[config.mk]
export PLATFORM = asap7
export DESIGN_NAME = morse_encoder
export DESIGN_NICKNAME = d
export VERILOG_FILES = /design/src/rtl/morse_encoder_pkg.sv /design/src/rtl/morse_tick_timer.sv /design/src/rtl/morse_encoder.sv
export SDC_FILE = /design/constraint.sdc
export NUM_CORES = 1
export LEC_CHECK = 0
export BUFFER_PORTS_ARGS = -buffer_cell BUFx2_ASAP7_75t_R
export CAP_MARGIN = 20
export CORE_MARGIN = 0.75
export CORE_UTILIZATION = 40
export CORNER = BC
export DETAILED_ROUTE_END_ITERATION = 8
export GPL_TIMING_DRIVEN = 1
export PLACE_DENSITY = 0.65
export SLEW_MARGIN = 25
export SYNTH_ARGS = -nofsm -noshare
export SYNTH_HDL_FRONTEND = slang
export SYNTH_SLANG_ARGS = --single-unit
[constraint.sdc]
# times in ps, capacitances in fF
create_clock -name clock -period 200 [get_ports clock]
set_input_delay 10 -clock clock [delete_from_list [all_inputs] [get_ports clock]]
set_output_delay 10 -clock clock [all_outputs]
set_load 1 [all_outputs]
[src/rtl/morse_encoder_pkg.sv]
// Shared morse symbol codes, FSM state encoding and default timing for the encoder/decoder path.
package morse_encoder_pkg;

  localparam logic [1:0] MORSE_NONE = 2'b00;
  localparam logic [1:0] MORSE_DOT  = 2'b01;
  localparam logic [1:0] MORSE_LINE = 2'b11;

  localparam int unsigned DEF_UNIT_TICKS = 4;
  localparam int unsigned DEF_DOT_UNITS  = 1;
  localparam int unsigned DEF_LINE_UNITS = 3;
  localparam int unsigned DEF_GAP_UNITS  = 1;
  localparam int unsigned DEF_WORD_UNITS = 7;

  typedef enum logic [2:0] {
    ST_IDLE  = 3'd0,
    ST_LOAD  = 3'd1,
    ST_MARK  = 3'd2,
    ST_SPACE = 3'd3,
    ST_FIN   = 3'd4
  } morse_state_e;

  // Only dot and line produce a mark; 00 and the illegal 10 both terminate a code.
  function automatic logic is_mark_sym(input logic [1:0] sym);
    return (sym == MORSE_DOT) || (sym == MORSE_LINE);
  endfunction

  function automatic int unsigned max_u(input int unsigned a, input int unsigned b);
    return (a > b) ? a : b;
  endfunction

endpackage

[src/rtl/morse_tick_timer.sv]
// Loadable tick down-counter; expire_c flags the last cycle of the loaded duration.
module morse_tick_timer
  import morse_encoder_pkg::*;
#(
  parameter int unsigned CNT_W = 5
) (
  input  logic             clock,
  input  logic             reset,
  input  logic             load,
  input  logic [CNT_W-1:0] load_val,
  output logic             expire_c
);

  logic [CNT_W-1:0] cnt;

  always_ff @(posedge clock) begin
    if (reset) begin
      cnt <= '0;
    end else if (load) begin
      cnt <= load_val;
    end else if (cnt != '0) begin
      cnt <= cnt - CNT_W'(1);
    end
  end

  assign expire_c = (cnt <= CNT_W'(1));

endmodule

[src/rtl/morse_encoder.sv]
// Plays a latched 10-bit morse code (five 2-bit symbols, MSB first) as a timed mark/space signal.
// Optional MORSE_ENCODER_REPEAT_EN: replay the code forever with a word gap between passes.
module morse_encoder
  import morse_encoder_pkg::*;
#(
  parameter int unsigned UNIT_TICKS = DEF_UNIT_TICKS,
  parameter int unsigned DOT_UNITS  = DEF_DOT_UNITS,
  parameter int unsigned LINE_UNITS = DEF_LINE_UNITS,
  parameter int unsigned GAP_UNITS  = DEF_GAP_UNITS,
  parameter int unsigned WORD_UNITS = DEF_WORD_UNITS
) (
  input  logic       clock,
  input  logic       reset,
  input  logic       start,
  input  logic [9:0] code,
  output logic       signal_out,
  output logic       busy,
  output logic       done,
  output logic [2:0] symbol_idx
);

  localparam int unsigned MAX_TICKS =
    max_u(max_u(LINE_UNITS, WORD_UNITS), max_u(DOT_UNITS, GAP_UNITS)) * UNIT_TICKS;
  localparam int unsigned CNT_W = $clog2(MAX_TICKS + 1);

  localparam logic [CNT_W-1:0] DOT_TICKS  = CNT_W'(DOT_UNITS * UNIT_TICKS);
  localparam logic [CNT_W-1:0] LINE_TICKS = CNT_W'(LINE_UNITS * UNIT_TICKS);
  localparam logic [CNT_W-1:0] GAP_TICKS  = CNT_W'(GAP_UNITS * UNIT_TICKS);
`ifdef MORSE_ENCODER_REPEAT_EN
  localparam logic [CNT_W-1:0] WORD_TICKS = CNT_W'(WORD_UNITS * UNIT_TICKS);
`endif

  morse_state_e     state, state_next;
  logic [9:0]       shreg, shreg_next;
  logic [2:0]       idx_next;
  logic             tmr_load_c;
  logic [CNT_W-1:0] tmr_val_c;
  logic             tmr_expire_c;

`ifdef MORSE_ENCODER_REPEAT_EN
  logic [9:0] code_copy;

  // Copy kept for replay; the shift register is consumed during each pass.
  always_ff @(posedge clock) begin
    if (reset) begin
      code_copy <= '0;
    end else if ((state == ST_IDLE) && start) begin
      code_copy <= code;
    end
  end
`endif

  morse_tick_timer #(
    .CNT_W(CNT_W)
  ) u_timer (
    .clock   (clock),
    .reset   (reset),
    .load    (tmr_load_c),
    .load_val(tmr_val_c),
    .expire_c(tmr_expire_c)
  );

  always_ff @(posedge clock) begin
    if (reset) begin
      state      <= ST_IDLE;
      shreg      <= '0;
      symbol_idx <= '0;
      signal_out <= 1'b0;
      busy       <= 1'b0;
      done       <= 1'b0;
    end else begin
      state      <= state_next;
      shreg      <= shreg_next;
      symbol_idx <= idx_next;
      signal_out <= (state_next == ST_MARK);
      busy       <= (state_next inside {ST_LOAD, ST_MARK, ST_SPACE});
      done       <= (state_next == ST_FIN);
    end
  end

  // Next-state logic; the timer is reloaded on every state change.
  always_comb begin
    state_next = state;
    shreg_next = shreg;
    idx_next   = symbol_idx;
    tmr_val_c  = '0;
    tmr_load_c = 1'b0;

    case (state)
      ST_IDLE: begin
        if (start) begin
          shreg_next = code;
          state_next = ST_LOAD;
        end
      end
      ST_LOAD: begin
        if (shreg[9:8] == MORSE_DOT) begin
          state_next = ST_MARK;
          tmr_val_c  = DOT_TICKS;
        end else if (shreg[9:8] == MORSE_LINE) begin
          state_next = ST_MARK;
          tmr_val_c  = LINE_TICKS;
        end else begin
          state_next = ST_FIN;
        end
      end
      ST_MARK: begin
        if (tmr_expire_c) begin
          if ((symbol_idx == 3'd4) || !is_mark_sym(shreg[7:6])) begin
            state_next = ST_FIN;
          end else begin
            state_next = ST_SPACE;
            tmr_val_c  = GAP_TICKS;
            shreg_next = {shreg[7:0], MORSE_NONE};
            idx_next   = symbol_idx + 3'd1;
          end
        end
      end
      ST_SPACE: begin
        if (tmr_expire_c) begin
          state_next = ST_LOAD;
        end
      end
      ST_FIN: begin
        idx_next = '0;
`ifdef MORSE_ENCODER_REPEAT_EN
        state_next = ST_SPACE;
        tmr_val_c  = WORD_TICKS;
        shreg_next = code_copy;
`else
        state_next = ST_IDLE;
`endif
      end
      default: begin
        state_next = ST_IDLE;
      end
    endcase

    tmr_load_c = (state_next != state);
  end

endmodule

; Yosys cells after proc, flatten, opt, wreduce, memory -nomap -nowiden
; Index checks and enable logic that the tools add are counted.
[totals]
regBits = 24
elab_cells = 59
[classes]
n_addsub = 2
order_cmp = 1
eq_ne = 17
n_mux = 21
n_reduce_logical = 11
[ops]
columns = op, n
row1 = two-way mux 10 bit, 3
row2 = two-way mux 3 bit, 10
row3 = one-hot mux 10 bit (2 select lines), 1
row4 = "equality test 3 x 2 -> 1 bit, second input constant", 4
row5 = one-hot mux 3 bit (4 select lines), 1
row6 = two-way mux 5 bit, 2
row7 = "equality test 3 bit, second input constant", 3
row8 = two-way mux 4 bit, 2
row9 = one-hot mux 4 bit (2 select lines), 1
row10 = "equality test 3 x 1 -> 1 bit, second input constant", 2
row11 = "inequality test 2 bit, second input constant", 3
row12 = one-hot mux 3 bit (2 select lines), 1
row13 = nonzero test 2 bit, 3
row14 = "<= comparator 5 x 1 -> 1 bit, second input constant", 1
row15 = nonzero test 5 bit, 1
row16 = "subtractor 5 x 1 -> 5 bit, second input constant", 1
row17 = "equality test 2 x 1 -> 1 bit, second input constant", 2
row18 = "equality test 2 bit, second input constant", 2
row19 = AND reduction 4 bit, 1
row20 = "adder 3 x 1 -> 3 bit, second input constant", 1
row21 = zero test 3 bit, 1
row22 = inequality test 3 bit, 1
row23 = AND reduction 3 bit, 1
row24 = nonzero test 3 bit, 1
row25 = other kinds (2), 3

; Depth between registers and ports, before layout
; Gate-level depths: netlist (run 1).
[depth]
word_depth = 9
mapped_depth = 6

; Hierarchy
; Synthesis (run 1) repeated with hierarchy kept, for this count alone.
[unflattened]
hier_cells = 154
area_unflattened_um2 = 19.800
[by_module_without_submodules]
columns = module, instances, cells_per_inst, area_per_inst_um2, seq_area_each_um2
row1 = morse_encoder, 1, 121, 15.513, 5.249
row2 = morse_tick_timer, 1, 33, 4.287, 1.458

; Worst setup path before layout (run 1)
; No wires, ideal clock.
[synth_path]
kind = reg2reg
start = register u_timer.cnt[1]
end = register shreg[5]
arrival_ps = 155.0
t_required_ps = 184.8
setup_slack_ps = 29.8
path_stages_with_launch = 6
path_buffers = 1
path_cell_list = DFFHQNx1 -> AND4x2 -> AND3x1 -> BUFx6f -> AO211x2 -> OA211x2
[synth_between]
elab_chain_cells = 3
[synth_lines]
columns = item, line_no
row1 = from (decl), morse_tick_timer.sv:14  ; logic [CNT_W-1:0] cnt;
row2 = from (signal assigned), morse_tick_timer.sv:20  ; cnt <= load_val;
row3 = from (signal assigned), morse_tick_timer.sv:22  ; cnt <= cnt - CNT_W'(1);
row4 = <= comparator 5 x 1 -> 1 bit, morse_tick_timer.sv:26  ; assign expire_c = (cnt <= CNT_W'(1));
row5 = inequality test 2 bit (no source line), n/a
row6 = AND reduction 4 bit (no source line), n/a
row7 = to (signal assigned), morse_encoder.sv:73  ; shreg <= shreg_next;
row8 = to (decl), morse_encoder.sv:34  ; logic [9:0] shreg, shreg_next;
; No other way between the ends.
; A chain may end at the register's enable or synchronous reset.

==> reports/qor.json, run 1 <==
{
  "htree_num_levels": 1,
  "mappedNetlistArea_um2": 19.3,
  "dp_cells": 212,
  "post-cts-setup-buffers": 0,
  "cp-end-kind": "flip-flop",
  "drt.antenna.violating_nets": 0,
  "max_clock_freq_mhz": 5430,
  "grt_pass1_wl_um": 580,
  "route.top_layer_used": "M5",
  "die-area_um2": 71.4,
  "worst-r2r-cell-count": 5,
  "num_rows": 25,
  "route.vias.total": 1376,
  "fin_skew_ps": 2.73,
  "final_layout_size_suffix_gt1_frac": 0.404,
  "rel_slew_slack": 0.795,
  "fillerInstances": 232,
  "route.layer.m2.wl_um": 144,
  "io_pins": 19,
  "run_status": "finished, final reports clean",
  "wl_m4_um": 23,
  "finalMaxSlewViolations": 0,
  "final_min_period_over_clock_period": 0.921,
  "syn-instance-count": 147,
  "hold_viol": 0,
  "synth.distinct_cells": 32,
  "grtUsageTotal": 0.0658,
  "layout.cells.most_common_list": "26 x BUFx2, 23 x DFFHQNx1, 19 x INVx1",
  "flops_latches_synth": 23,
  "worst_pin_slew_ps": 65.6,
  "cts_num_sinks": 23,
  "core_footprint_um2": 46.7,
  "hold_class": "in -> reg",
  "portBuffers": 18,
  "critPathArrivalTime_ps": 213,
  "yosysSeqAreaShare": 0.347,
  "ctsLongestPathBuffers": 2,
  "detailedPlacementHpwl_um": 256,
  "finalWeightedCongestion": 0.483,
  "cap_viol_max_count": 0,
  "reg2reg_to": "symbol_idx[0]",
  "cts_buffers": 3,
  "worst_setup_path_start_kind": "flip-flop",
  "routed_via_density": 6.23,
  "areaGrowthSynthToFinish_pct": 17.1,
  "timing.rr.start": "done",
  "cp.required_ps": 229,
  "worst-r2r-setup-slack_ps": 16,
  "post_drt_wl_per_cell_um": 1.56,
  "peakVddDrop_mv": 3.17,
  "leakage_nw": 12.8,
  "grt_start_max_net_pins": 16,
  "rsz_0062_raised_after_global_routing": "false",
  "final_common_cell": "BUFx2",
  "finalWirelength_um": 345,
  "detailroute.wirelength.m3_um": 158,
  "cts-root-buf": "BUFx2",
  "synth_nets": 160,
  "num_antenna_cells": 0,
  "cts.reportedPaths.clkPinSlew_ps": 31,
  "final_util": 0.485,
  "floorplan_die_width_um": 8.45,
  "tritoncts": "done",
  "fin_setup_tns_ps": 0,
  "initial_utilization": 0.414,
  "firstDrtPassIters": 4,
  "postSynthAreaPerCell_um2": 0.131,
  "synth_warnings": 1,
  "die_h_um": 8.45,
  "clk_latency_ps": 37,
  "power_density_mw_per_mm2": 19300,
  "worstSetupStartpoint": "done",
  "drt-initial-drc-count": 32,
  "final_period_minus_worst_setup_slack_ps": 184,
  "post_layout_nonfiller_instances": 221,
  "path_class": "reg -> reg",
  "multiInputGateArea_um2": 10.8,
  "first_global_vias": 1367,
  "endpoint": "symbol_idx[0]",
  "drc": 0,
  "register_area_um2": 6.71,
  "finalNetCount": 185,
  "final_count_of_negative_setup_slack_endpoints": 0,
  "globalRoute.totalOverflow": 0,
  "worst-path-max-fanout": 11
}
-- cells by family (layout without fill, tap and decap cells) --
group                  Yosys count  in the layout  share of synthesized area
AO/OA/AOI/OAI                   47             47                      0.325
AND/OR/NAND/NOR                 44             44                      0.209
XOR/XNOR                         3              3                     0.0257
flip-flops                      23             23                      0.347
buffers and inverters           30             54                     0.0936
-- cells in the mapped netlist, drive strengths merged --
| cell type | instances | area [um2] |
|---|---|---|
| AO221 | 1 | 0.146 |
| XNOR2 | 2 | 0.335 |
| AO31 | 1 | 0.233 |
| AO22 | 1 | 0.131 |
| BUF | 9 | 0.860 |
| NAND2 | 5 | 0.437 |
| AND4 | 6 | 0.627 |
| INV | 21 | 0.948 |
| XOR2 | 1 | 0.160 |
| AND5 | 2 | 0.233 |
| NOR2 | 4 | 0.350 |
| AND3 | 14 | 1.22 |
| AOI221 | 1 | 0.204 |
| AO21 | 17 | 1.49 |
| AOI211 | 3 | 0.525 |
| OR3 | 2 | 0.190 |
| OA21 | 4 | 0.408 |
| OA31 | 1 | 0.219 |
| OR4 | 1 | 0.102 |
| AOI21 | 4 | 0.467 |
| AND2 | 8 | 0.700 |
| DFFHQN | 23 | 6.71 |
| OR2 | 2 | 0.175 |
| OA211 | 7 | 0.816 |
| AO211 | 7 | 1.63 |
-- worst min path at each step --
stage	slack, ps	endpoint	cells after the start	from
after floorplan	21	shreg[0]	2	code[0]
after global placement	29	u_timer.cnt[3]	2	reset
after detailed placement	29	u_timer.cnt[3]	2	reset
after CTS	4	shreg[1]	4	code[1]
after global routing	2	shreg[3]	3	code[3]
final	4	shreg[3]	3	code[3]
-- timing repair --
action,4_1_cts,5_1_grt
hold buffers,5,0
gates resized for setup,0,0
endpoints found under the hold margin,5,0
-- routing by layer --
metal | vias up | GRT usage
M2 | 729 | 0.151
M1 | 563 | -
M6 | 0 | 0
M4 | 17 | 0.0174
M7 | - | 0
M5 | 0 | 0.0272
M3 | 67 | 0.125
-- stage by stage --
| step | hold slack [ps] | instance area [um2] | setup WS [ps] | power [W] |
|---|---|---|---|---|
| 2_1_floorplan | 21.4 | 19.3 | 29.8 | 0.000311 |
| 3_3_place_gp | 29.4 | 21.8 | 18.8 | 0.000328 |
| 3_5_place_dp | 29.0 | 21.8 | 16.9 | 0.000329 |
| 4_1_cts | 3.74 | 22.6 | 17.5 | 0.000437 |
| 5_1_grt | 1.86 | 22.6 | 8.75 | 0.000450 |
| 6_report | 3.63 | 22.6 | 15.8 | 0.000438 |
-- layout make-up --
type,instances,area share
flip-flops and latches,23,0.296
inverters,21,0.0419
clock buffers,4,0.0200
well taps,50,0.0644
repair buffers,29,0.0999
multi-input cells,94,0.477
-- worst max-delay path, stage by stage, from the launching register on --
cell	delay, ps
DFFHQNx1	58
AND2x2	24
BUFx3	20
NAND2x1	31
OR4x1	24
AND3x1	18
-- report_power, final --
part	total, W	internal, W	switching (W)
sequential	0.000203	0.000192	0.0000109
clock	0.000113	0.0000546	0.0000583
combinational	0.000121	0.0000634	0.0000581
-- state kept, by name, summed over array words and instances, names as in the netlist --
name and flops:
shreg 10, state 2, u_timer.cnt 5, signal_out 1, symbol_idx 3, busy 1, done 1
Power figures use the tool's default switching activity.
==> inputs of run 2 (changes only) <==
- ABC_AREA: unset -> 1
- BUFFER_PORTS_ARGS: -buffer_cell BUFx2_ASAP7_75t_R -> unset
- DONT_BUFFER_PORTS: unset -> 1
- PLACE_DENSITY: 0.65 -> 0.62
- SETUP_SLACK_MARGIN: unset -> 5.0
==> reports/qor.json, run 2 <==
{
  "finalMaxSlewViolations": {"value": 0, "change": "unchanged"},
  "critPathArrivalTime": {"value": 214, "unit": "ps", "change": "about the same"},
  "grt_pass1_wl": {"value": 491, "unit": "um", "change": "-15%"},
  "ctsLongestPathBuffers": {"value": 2, "change": "unchanged"},
  "finalWeightedCongestion": {"value": 0.532, "change": "+10%"},
  "portBuffers": {"value": 0, "change": "-18"},
  "cts_buffers": {"value": 3, "change": "unchanged"},
  "power_density": {"value": 21100, "unit": "mW/mm2", "change": "+9.1%"},
  "grt_util_m3": {"value": 0.119, "change": "-0.00569"},
  "fin_setup_tns": {"value": 0, "unit": "ps", "change": "unchanged"},
  "worst-r2r-setup-slack": {"value": 14, "unit": "ps", "change": "-2 ps"},
  "htree_num_levels": {"value": 1, "change": "unchanged"},
  "final_util": {"value": 0.499, "change": "+0.0143"},
  "leakage": {"value": 12.7, "unit": "nW", "change": "-0.89%"},
  "synth_warnings": {"value": 1, "change": "unchanged"},
  "cts.reportedPaths.clkPinSlew": {"value": 30, "unit": "ps", "change": "about the same"},
  "firstDrtPassIters": {"value": 3, "change": "-1"},
  "max_clock_freq": {"value": 5380, "unit": "MHz", "change": "-0.95%"},
  "wl_m4": {"value": 11, "unit": "um", "change": "-52%"},
  "synth_nets": {"value": 155, "change": "-3.1%"},
  "drt.antenna.violating_nets": {"value": 0, "change": "unchanged"},
  "post_synth_most_frequent_cells": "23 x DFFHQNx1, 19 x NAND2x1, 17 x INVx1",
  "num_rows": {"value": 24, "change": "-4.0%"},
  "path_class": "reg -> reg",
  "asyncSetResetFlopFracSynth": {"value": 0, "change": "unchanged"},
  "cts-root-buf": "BUFx2",
  "fin_skew": {"value": 2.88, "unit": "ps", "change": "+0.154 ps"},
  "groute.layer.m2.usage": {"value": 0.122, "change": "-0.0291"},
  "rel_slew_slack": {"value": 0.846, "change": "+0.0507"},
  "final_common_cell": "BUFx2",
  "layout_top_registers": "shreg x10, u_timer.cnt x5, symbol_idx x3",
  "first_global_vias": {"value": 1191, "change": "-13%"},
  "postSynthAreaPerCell": {"value": 0.127, "unit": "um2", "change": "-3.7%"},
  "syn-instance-count": {"value": 142, "change": "-3.4%"},
  "cap_viol_max_count": {"value": 0, "change": "unchanged"},
  "fillerInstances": {"value": 248, "change": "+6.9%"},
  "cp.required": {"value": 228, "unit": "ps", "change": "about the same"},
  "post_layout_nonfiller_instances": {"value": 218, "change": "-1.4%"},
  "run_status": "finished, final reports clean",
  "drt-initial-drc-count": {"value": 20, "change": "-38%"},
  "rsz_0062_raised_after_global_routing": "false",
  "ordered_cell_list_for_the_critical_path": "AND2x2 -> NAND2x1 -> NOR2x2 -> AOI21x1 -> BUFx3 -> AO21x1 -> OA211x2",
  "num_antenna_cells": {"value": 0, "change": "unchanged"},
  "peak_per_stage_delay_on_the_critical_path": {"value": 46, "unit": "ps", "change": "-11 ps"},
  "yosysSeqAreaShare": {"value": 0.373, "change": "+0.0262"},
  "route.layer.m2.wl": {"value": 121, "unit": "um", "change": "-16%"},
  "peakVddDrop": {"value": 3.38, "unit": "mV", "change": "+6.6%"},
  "core_footprint": {"value": 43.0, "unit": "um2", "change": "-7.7%"},
  "yosys.cell_count.top_type": "DFFHQNx1",
  "cts_num_sinks": {"value": 23, "change": "unchanged"},
  "route.vias.total": {"value": 1211, "change": "-12%"},
  "critPathSlowestCell": "DFFHQNx1",
  "drc": {"value": 0, "change": "unchanged"},
  "die_h": {"value": 8.20, "unit": "um", "change": "-2.9%"},
  "synth_top_flop_cell": "DFFHQNx1",
  "die-area": {"value": 67.3, "unit": "um2", "change": "-5.8%"},
  "final_period_minus_worst_setup_slack": {"value": 186, "unit": "ps", "change": "+1.76 ps"},
  "finalWirelength": {"value": 290, "unit": "um", "change": "-16%"},
  "worst_pin_slew": {"value": 49.4, "unit": "ps", "change": "-16.2 ps"},
  "use_m4": {"value": 0.0123, "change": "-0.00512"},
  "hold_class": "in -> reg",
  "largest_register_ff_count": {"value": 10, "change": "unchanged"},
  "worst-path-max-fanout": {"value": 10, "change": "-1"},
  "dp_cells": {"value": 192, "change": "-9.4%"},
  "netlist_top_cells_area": "DFFHQNx1 37%, NAND2x1 9.3%, AOI21x1 9.1%",
  "floorplan_die_width": {"value": 8.20, "unit": "um", "change": "-2.9%"},
  "initial_utilization": {"value": 0.417, "change": "+0.00328"},
  "areaGrowthSynthToFinish_pct": 19.6,
  "grtUsageTotal": {"value": 0.0562, "change": "-0.00958"},
  "final_layout_size_suffix_gt1_frac": {"value": 0.341, "change": "-0.0623"},
  "synth.distinct_cells": {"value": 27, "change": "-16%"},
  "worst_setup_path_start_kind": "flip-flop",
  "detailedPlacementHpwl": {"value": 224, "unit": "um", "change": "-12%"},
  "io_pins": {"value": 19, "change": "unchanged"},
  "globalRoute.totalOverflow": {"value": 0, "change": "unchanged"},
  "detailroute.wirelength.m3": {"value": 150, "unit": "um", "change": "-5.1%"},
  "area_leader_netlist": "DFFHQNx1",
  "mappedNetlistArea": {"value": 18.0, "unit": "um2", "change": "-7.0%"},
  "cp-end-kind": "flip-flop",
  "busiest_layer": "M2",
  "grt_start_max_net_pins": {"value": 17, "change": "+1"},
  "final_count_of_negative_setup_slack_endpoints": {"value": 0, "change": "unchanged"},
  "post-synth-top-area-fraction": {"value": 0.373, "change": "+0.0262"},
  "finalNetCount": {"value": 184, "change": "-0.54%"},
  "post_drt_wl_per_cell": {"value": 1.33, "unit": "um", "change": "-15%"},
  "clk_latency": {"value": 36, "unit": "ps", "change": "about the same"},
  "flops_latches_synth": {"value": 23, "change": "unchanged"},
  "hold_viol": {"value": 0, "change": "unchanged"},
  "layout.cells.most_common_list": "24 x BUFx2, 21 x DFFHQNx1, 19 x NAND2x1",
  "tritoncts": "done",
  "registers.top_by_ff_count": "shreg",
  "routed_via_density": {"value": 5.56, "change": "-11%"},
  "final_min_period_over_clock_period": {"value": 0.930, "change": "+0.00880"}
}
run 2: cell count changes after synthesis, moves of 3 or more:
cell     delta
NAND2x1    +14
AND3x1     -10
AOI21x1    +10
AO211x2     -7
NOR2x1      +6
OA211x2     -5
AND2x2      -3
BUFx2       -3
OA21x2      +3
OAI21x1     +3
run 2: power by group:
part	internal, W	leakage (nW)	switching, W
Sequential	0.000199	3.82	0.0000134
Clock	0.0000269	0.174	0.0000541
Combinational	0.0000735	8.66	0.0000864
Total	0.000299	12.7	0.000154
run 2: worst paths after layout:
check                                    start  cells past startpoint        endpoint
worst max-delay path            u_timer.cnt[3]                      7        shreg[0]
worst min-delay path                     reset                      2        state[0]
worst max register to register  u_timer.cnt[3]                      7        shreg[0]
worst min register to register  u_timer.cnt[4]                      2  u_timer.cnt[4]
run 2: critical path: cells and delay by family (launching register included):
kind,cells,cell delay [ps]
buffers and inverters,1,25
flip-flops,1,46
AO/OA/AOI/OAI,3,54
AND/OR/NAND/NOR,3,51
run 2: through the flow:
step	setup slack (ps)	hold slack (ps)	instance area (um2)	total power [W]
floorplan	13.7	7.51	18.0	0.000351
global placement	8.54	7.20	19.5	0.000364
detailed placement	8.40	7.34	19.5	0.000365
CTS	9.36	1.17	21.3	0.000453
global route	6.40	2.04	21.5	0.000470
finish	14.1	2.07	21.5	0.000453
run 2: final cells by class:
| type | instances | area, um2 | share of cell area |
|---|---|---|---|
| clock buffer | 4 | 0.292 | 0.0136 |
| inverter | 19 | 0.919 | 0.0427 |
| sequential | 23 | 6.74 | 0.313 |
| timing repair buffer | 30 | 2.39 | 0.111 |
| multi-input combinational | 94 | 9.75 | 0.454 |
| tap | 48 | 1.40 | 0.0651 |
run 2: logic make-up after synthesis:
family	count (synthesis)	share of synthesized area
xor gates and xnor gates	3	0.0268
and+or+nand+nor	48	0.264
buffers and inverters	25	0.0836
DFF	23	0.373
AOI/OAI and AO/OA	43	0.252
run 2: timing repair:
item | CTS | global route
setup buffers | 0 | 2
resized for setup | 0 | 2
hold buffers | 20 | 0
endpoints found under the hold margin | 23 | 0
setup endpoints to repair | 0 | 6
run 2: routing by layer:
| metal | vias to the layer above | part of all wire |
|---|---|---|
| M6 | 0 | 0 |
| M5 | 0 | 0.024 |
| M3 | 29 | 0.52 |
| M2 | 652 | 0.42 |
| M4 | 10 | 0.038 |
| M7 | - | 0 |
| M1 | 520 | - |
==> inputs of run 3 (changes only) <==
--- a/config.mk
+++ b/config.mk
@@ -19,3 +19,5 @@
 export SYNTH_ARGS = -nofsm -noshare
 export SYNTH_HDL_FRONTEND = slang
+export SYNTH_HIERARCHICAL = 1
+export SYNTH_MINIMUM_KEEP_SIZE = 0
 export SYNTH_SLANG_ARGS = --single-unit
--- a/constraint.sdc
+++ b/constraint.sdc
@@ -3,3 +3,3 @@
 set_input_delay 10 -clock clock [delete_from_list [all_inputs] [get_ports clock]]
 set_output_delay 10 -clock clock [all_outputs]
-set_load 1 [all_outputs]
+set_load 10 [all_outputs]
==> reports/qor.json, run 3 <==
{
  "htree_num_levels": {"value": 1, "change": "unchanged"},
  "grt_pass1_wl": {"value": 626, "unit": "um", "change": "+27%"},
  "layout.cells.most_common_list": "33 x NOR2x1, 32 x BUFx3, 23 x NAND2x1, 23 x OAI21x1, 22 x INVx1",
  "placedInstanceArea": {"value": 25.5, "unit": "um2", "change": "+30%"},
  "cts_num_sinks": {"value": 23, "change": "unchanged"},
  "initial_utilization": {"value": 0.404, "change": "-0.0132"},
  "netlist_top_cells_area": "DFFHQNx1 31%, NOR2x1 14%, OAI21x1 12%",
  "routed_via_density": {"value": 5.28, "change": "-4.9%"},
  "run_status": "complete, but fails checks",
  "worst-r2r-setup-slack": {"value": -12, "unit": "ps", "change": "-26 ps"},
  "route.vias.total": {"value": 1463, "change": "+21%"},
  "violations": "negative hold slack, negative setup slack",
  "rel_slew_slack": {"value": 0.714, "change": "-0.132"},
  "areaGrowthSynthToFinish_pct": 24.4,
  "grtUsageTotal": {"value": 0.0633, "change": "+0.00712"},
  "floorplan_die_width": {"value": 8.85, "unit": "um", "change": "+8.0%"},
  "syn-instance-count": {"value": 180, "change": "+27%"},
  "timing.rr.start": "u_timer/cnt[2]",
  "die_h": {"value": 8.85, "unit": "um", "change": "+8.0%"},
  "post-synth-top-area-fraction": {"value": 0.310, "change": "-0.0634"},
  "finalWirelength": {"value": 365, "unit": "um", "change": "+26%"},
  "cp-end-kind": "flip-flop",
  "final_min_period_over_clock_period": {"value": 1.06, "change": "+0.132"},
  "worst-path-max-fanout": {"value": 5, "change": "-5"},
  "globalRoute.totalOverflow": {"value": 0, "change": "unchanged"},
  "final_design_area_no_fill": {"value": 26.9, "unit": "um2", "change": "+25%"},
  "worst_pin_slew": {"value": 91.5, "unit": "ps", "change": "+42.1 ps"},
  "registers.top_by_ff_count": "shreg",
  "cts-root-buf": "BUFx2",
  "reg2reg_to": "u_timer/cnt[4]",
  "finalNetCount": {"value": 237, "change": "+29%"},
  "cts.reportedPaths.clkPinSlew": {"value": 30, "unit": "ps", "change": "about the same"},
  "synth.distinct_cells": {"value": 28, "change": "+3.7%"},
  "cp.required": {"value": 231, "unit": "ps", "change": "+2 ps"},
  "leakage": {"value": 17.3, "unit": "nW", "change": "+37%"},
  "cts_buffers": {"value": 3, "change": "unchanged"},
  "final_count_of_negative_setup_slack_endpoints": {"value": 5, "change": "+5"},
  "clk_latency": {"value": 37, "unit": "ps", "change": "about the same"},
  "core_footprint": {"value": 53.5, "unit": "um2", "change": "+24%"},
  "endpoint": "u_timer/cnt[4]",
  "mappedNetlistArea": {"value": 21.6, "unit": "um2", "change": "+20%"},
  "path_class": "reg -> reg",
  "peakVddDrop": {"value": 4.63, "unit": "mV", "change": "+37%"},
  "portBuffers": {"value": 0, "change": "unchanged"},
  "power_density": {"value": 20600, "unit": "mW/mm2", "change": "-2.3%"},
  "worst_setup_path_start_kind": "flip-flop",
  "num_rows": {"value": 27, "change": "+13%"},
  "flops_latches_synth": {"value": 23, "change": "unchanged"},
  "worstSetupStartpoint": "u_timer/cnt[2]",
  "fin_skew": {"value": 3.55, "unit": "ps", "change": "+0.669 ps"},
  "num_antenna_cells": {"value": 0, "change": "unchanged"},
  "yosys.cell_count.top_type": "NOR2x1",
  "drt.antenna.violating_nets": {"value": 0, "change": "unchanged"},
  "asyncSetResetFlopFracSynth": {"value": 0, "change": "unchanged"},
  "post_synth_most_frequent_cells": "34 x NOR2x1, 24 x INVx1, 24 x NAND2x1",
  "final_common_cell": "NOR2x1",
  "final_period_minus_worst_setup_slack": {"value": 212, "unit": "ps", "change": "+26.5 ps"},
  "finalMaxSlewViolations": {"value": 0, "change": "unchanged"},
  "post_drt_wl_per_cell": {"value": 1.32, "unit": "um", "change": "-0.95%"},
  "tritoncts": "done",
  "final_layout_size_suffix_gt1_frac": {"value": 0.332, "change": "-0.00934"},
  "worst-r2r-cell-count": {"value": 14, "change": "+7"},
  "hold_viol": {"value": 12, "change": "+12"},
  "final_util": {"value": 0.503, "change": "+0.00340"},
  "io_pins": {"value": 19, "change": "unchanged"},
  "postSynthAreaPerCell": {"value": 0.120, "unit": "um2", "change": "-5.0%"},
  "largest_register_ff_count": {"value": 10, "change": "unchanged"},
  "hold_ws": {"value": -35.5, "unit": "ps", "change": "-37.6 ps"},
  "finalWorstSetupSlack": {"value": -12.4, "unit": "ps", "change": "-26.5 ps"},
  "cap_viol_max_count": {"value": 0, "change": "unchanged"},
  "first_global_vias": {"value": 1485, "change": "+25%"},
  "detailedPlacementHpwl": {"value": 288, "unit": "um", "change": "+28%"},
  "grt_start_max_net_pins": {"value": 17, "change": "unchanged"},
  "ctsLongestPathBuffers": {"value": 2, "change": "unchanged"},
  "firstDrtPassIters": {"value": 2, "change": "-1"},
  "die-area": {"value": 78.4, "unit": "um2", "change": "+17%"},
  "max_clock_freq": {"value": 4710, "unit": "MHz", "change": "-12%"},
  "rsz_0062_raised_after_global_routing": "true",
  "layout_top_registers": "shreg x10, u_timer/cnt x5, symbol_idx x3",
  "cts_hold_buffers": {"value": 8, "change": "-60%"},
  "synth_warnings": {"value": 33, "change": "+32"},
  "finalWeightedCongestion": {"value": 0.527, "change": "-0.81%"},
  "critPathArrivalTime": {"value": 243, "unit": "ps", "change": "+29 ps"},
  "area_leader_netlist": "DFFHQNx1",
  "synth_top_flop_cell": "DFFHQNx1",
  "hold_class": "in -> reg",
  "yosysSeqAreaShare": {"value": 0.310, "change": "-0.0634"},
  "drt-initial-drc-count": {"value": 16, "change": "-20%"},
  "drc": {"value": 0, "change": "unchanged"}
}
==> run 3: logic make-up after synthesis <==
| kind of cell | count (synthesis) | synth area share |
|---|---|---|
| and+or+nand+nor | 80 | 0.357 |
| AOI/OAI and AO/OA | 40 | 0.210 |
| buffers and inverters | 33 | 0.0984 |
| DFF | 23 | 0.310 |
| xor gates and xnor gates | 3 | 0.0222 |
| other | 1 | 0.00202 |
==> run 3: area by class of cell <==
type	instances	area [um2]
well taps	54	1.57
tie cells	3	0.131
repair buffers	43	3.82
multi-input cells	124	13.0
flip-flops and latches	23	6.74
clock buffers	4	0.292
fillers	279	26.6
inverters	26	1.31
==> run 3: metrics by stage <==
stage               TNS [ps]  instances  setup WS, ps  total power (W)
floorplan               -263        182         -57.0         0.000424
global placement       -67.2        261         -15.7         0.000467
detailed placement     -88.0        261         -20.7         0.000470
CTS                    -52.7        277         -11.2         0.000558
global route           -89.5        277         -18.9         0.000575
finish                 -53.8        277         -12.4         0.000555
==> run 3: per-layer routing <==
layer	wire (um)	share of wire	vias up	track usage
M1	-	-	640	-
M3	177	0.48	54	0.123
M4	26	0.071	12	0.0219
M5	12	0.033	0	0.0190
M6	0	0	0	0
M7	0	0	-	0
M2	149	0.41	757	0.143
==> run 3: worst min-delay path by stage <==
stage	from	to	slack (ps)	cells after the start
2_1_floorplan	code[0]	shreg[0]	15	2
3_3_place_gp	reset	busy	6	1
3_5_place_dp	reset	busy	7	1
4_1_cts	reset	busy	-35	1
5_1_grt	reset	busy	-37	1
6_report	reset	busy	-36	1
==> run 3: what timing repair did <==
action                                 in CTS  in global routing
gates resized for setup                     1                  6
endpoints found under the hold margin      20                 12
cloned                                      0                  1
pin swaps                                   9                 10
setup endpoints to repair                   5                 18
setup buffers                               4                  1
==> run 3: power by group <==
| part | switching [W] | internal [W] | total (W) |
|---|---|---|---|
| clock | 0.0000550 | 0.0000269 | 0.0000819 |
| combinational | 0.000137 | 0.000113 | 0.000250 |
| sequential | 0.0000184 | 0.000204 | 0.000223 |
==> run 3: critical path: stages, from the launching register on <==
cell	delay, ps
DFFHQNx2	51
NAND2x2	12
NOR2x2	9
INVx2	6
NOR2x1	8
OAI21x1	9
INVx2	12
AO21x2	24
NOR2x2	8
OAI21x1	13
INVx4	8
BUFx6f	14
OR2x2	14
NAND2x1	7
NOR2x1	8
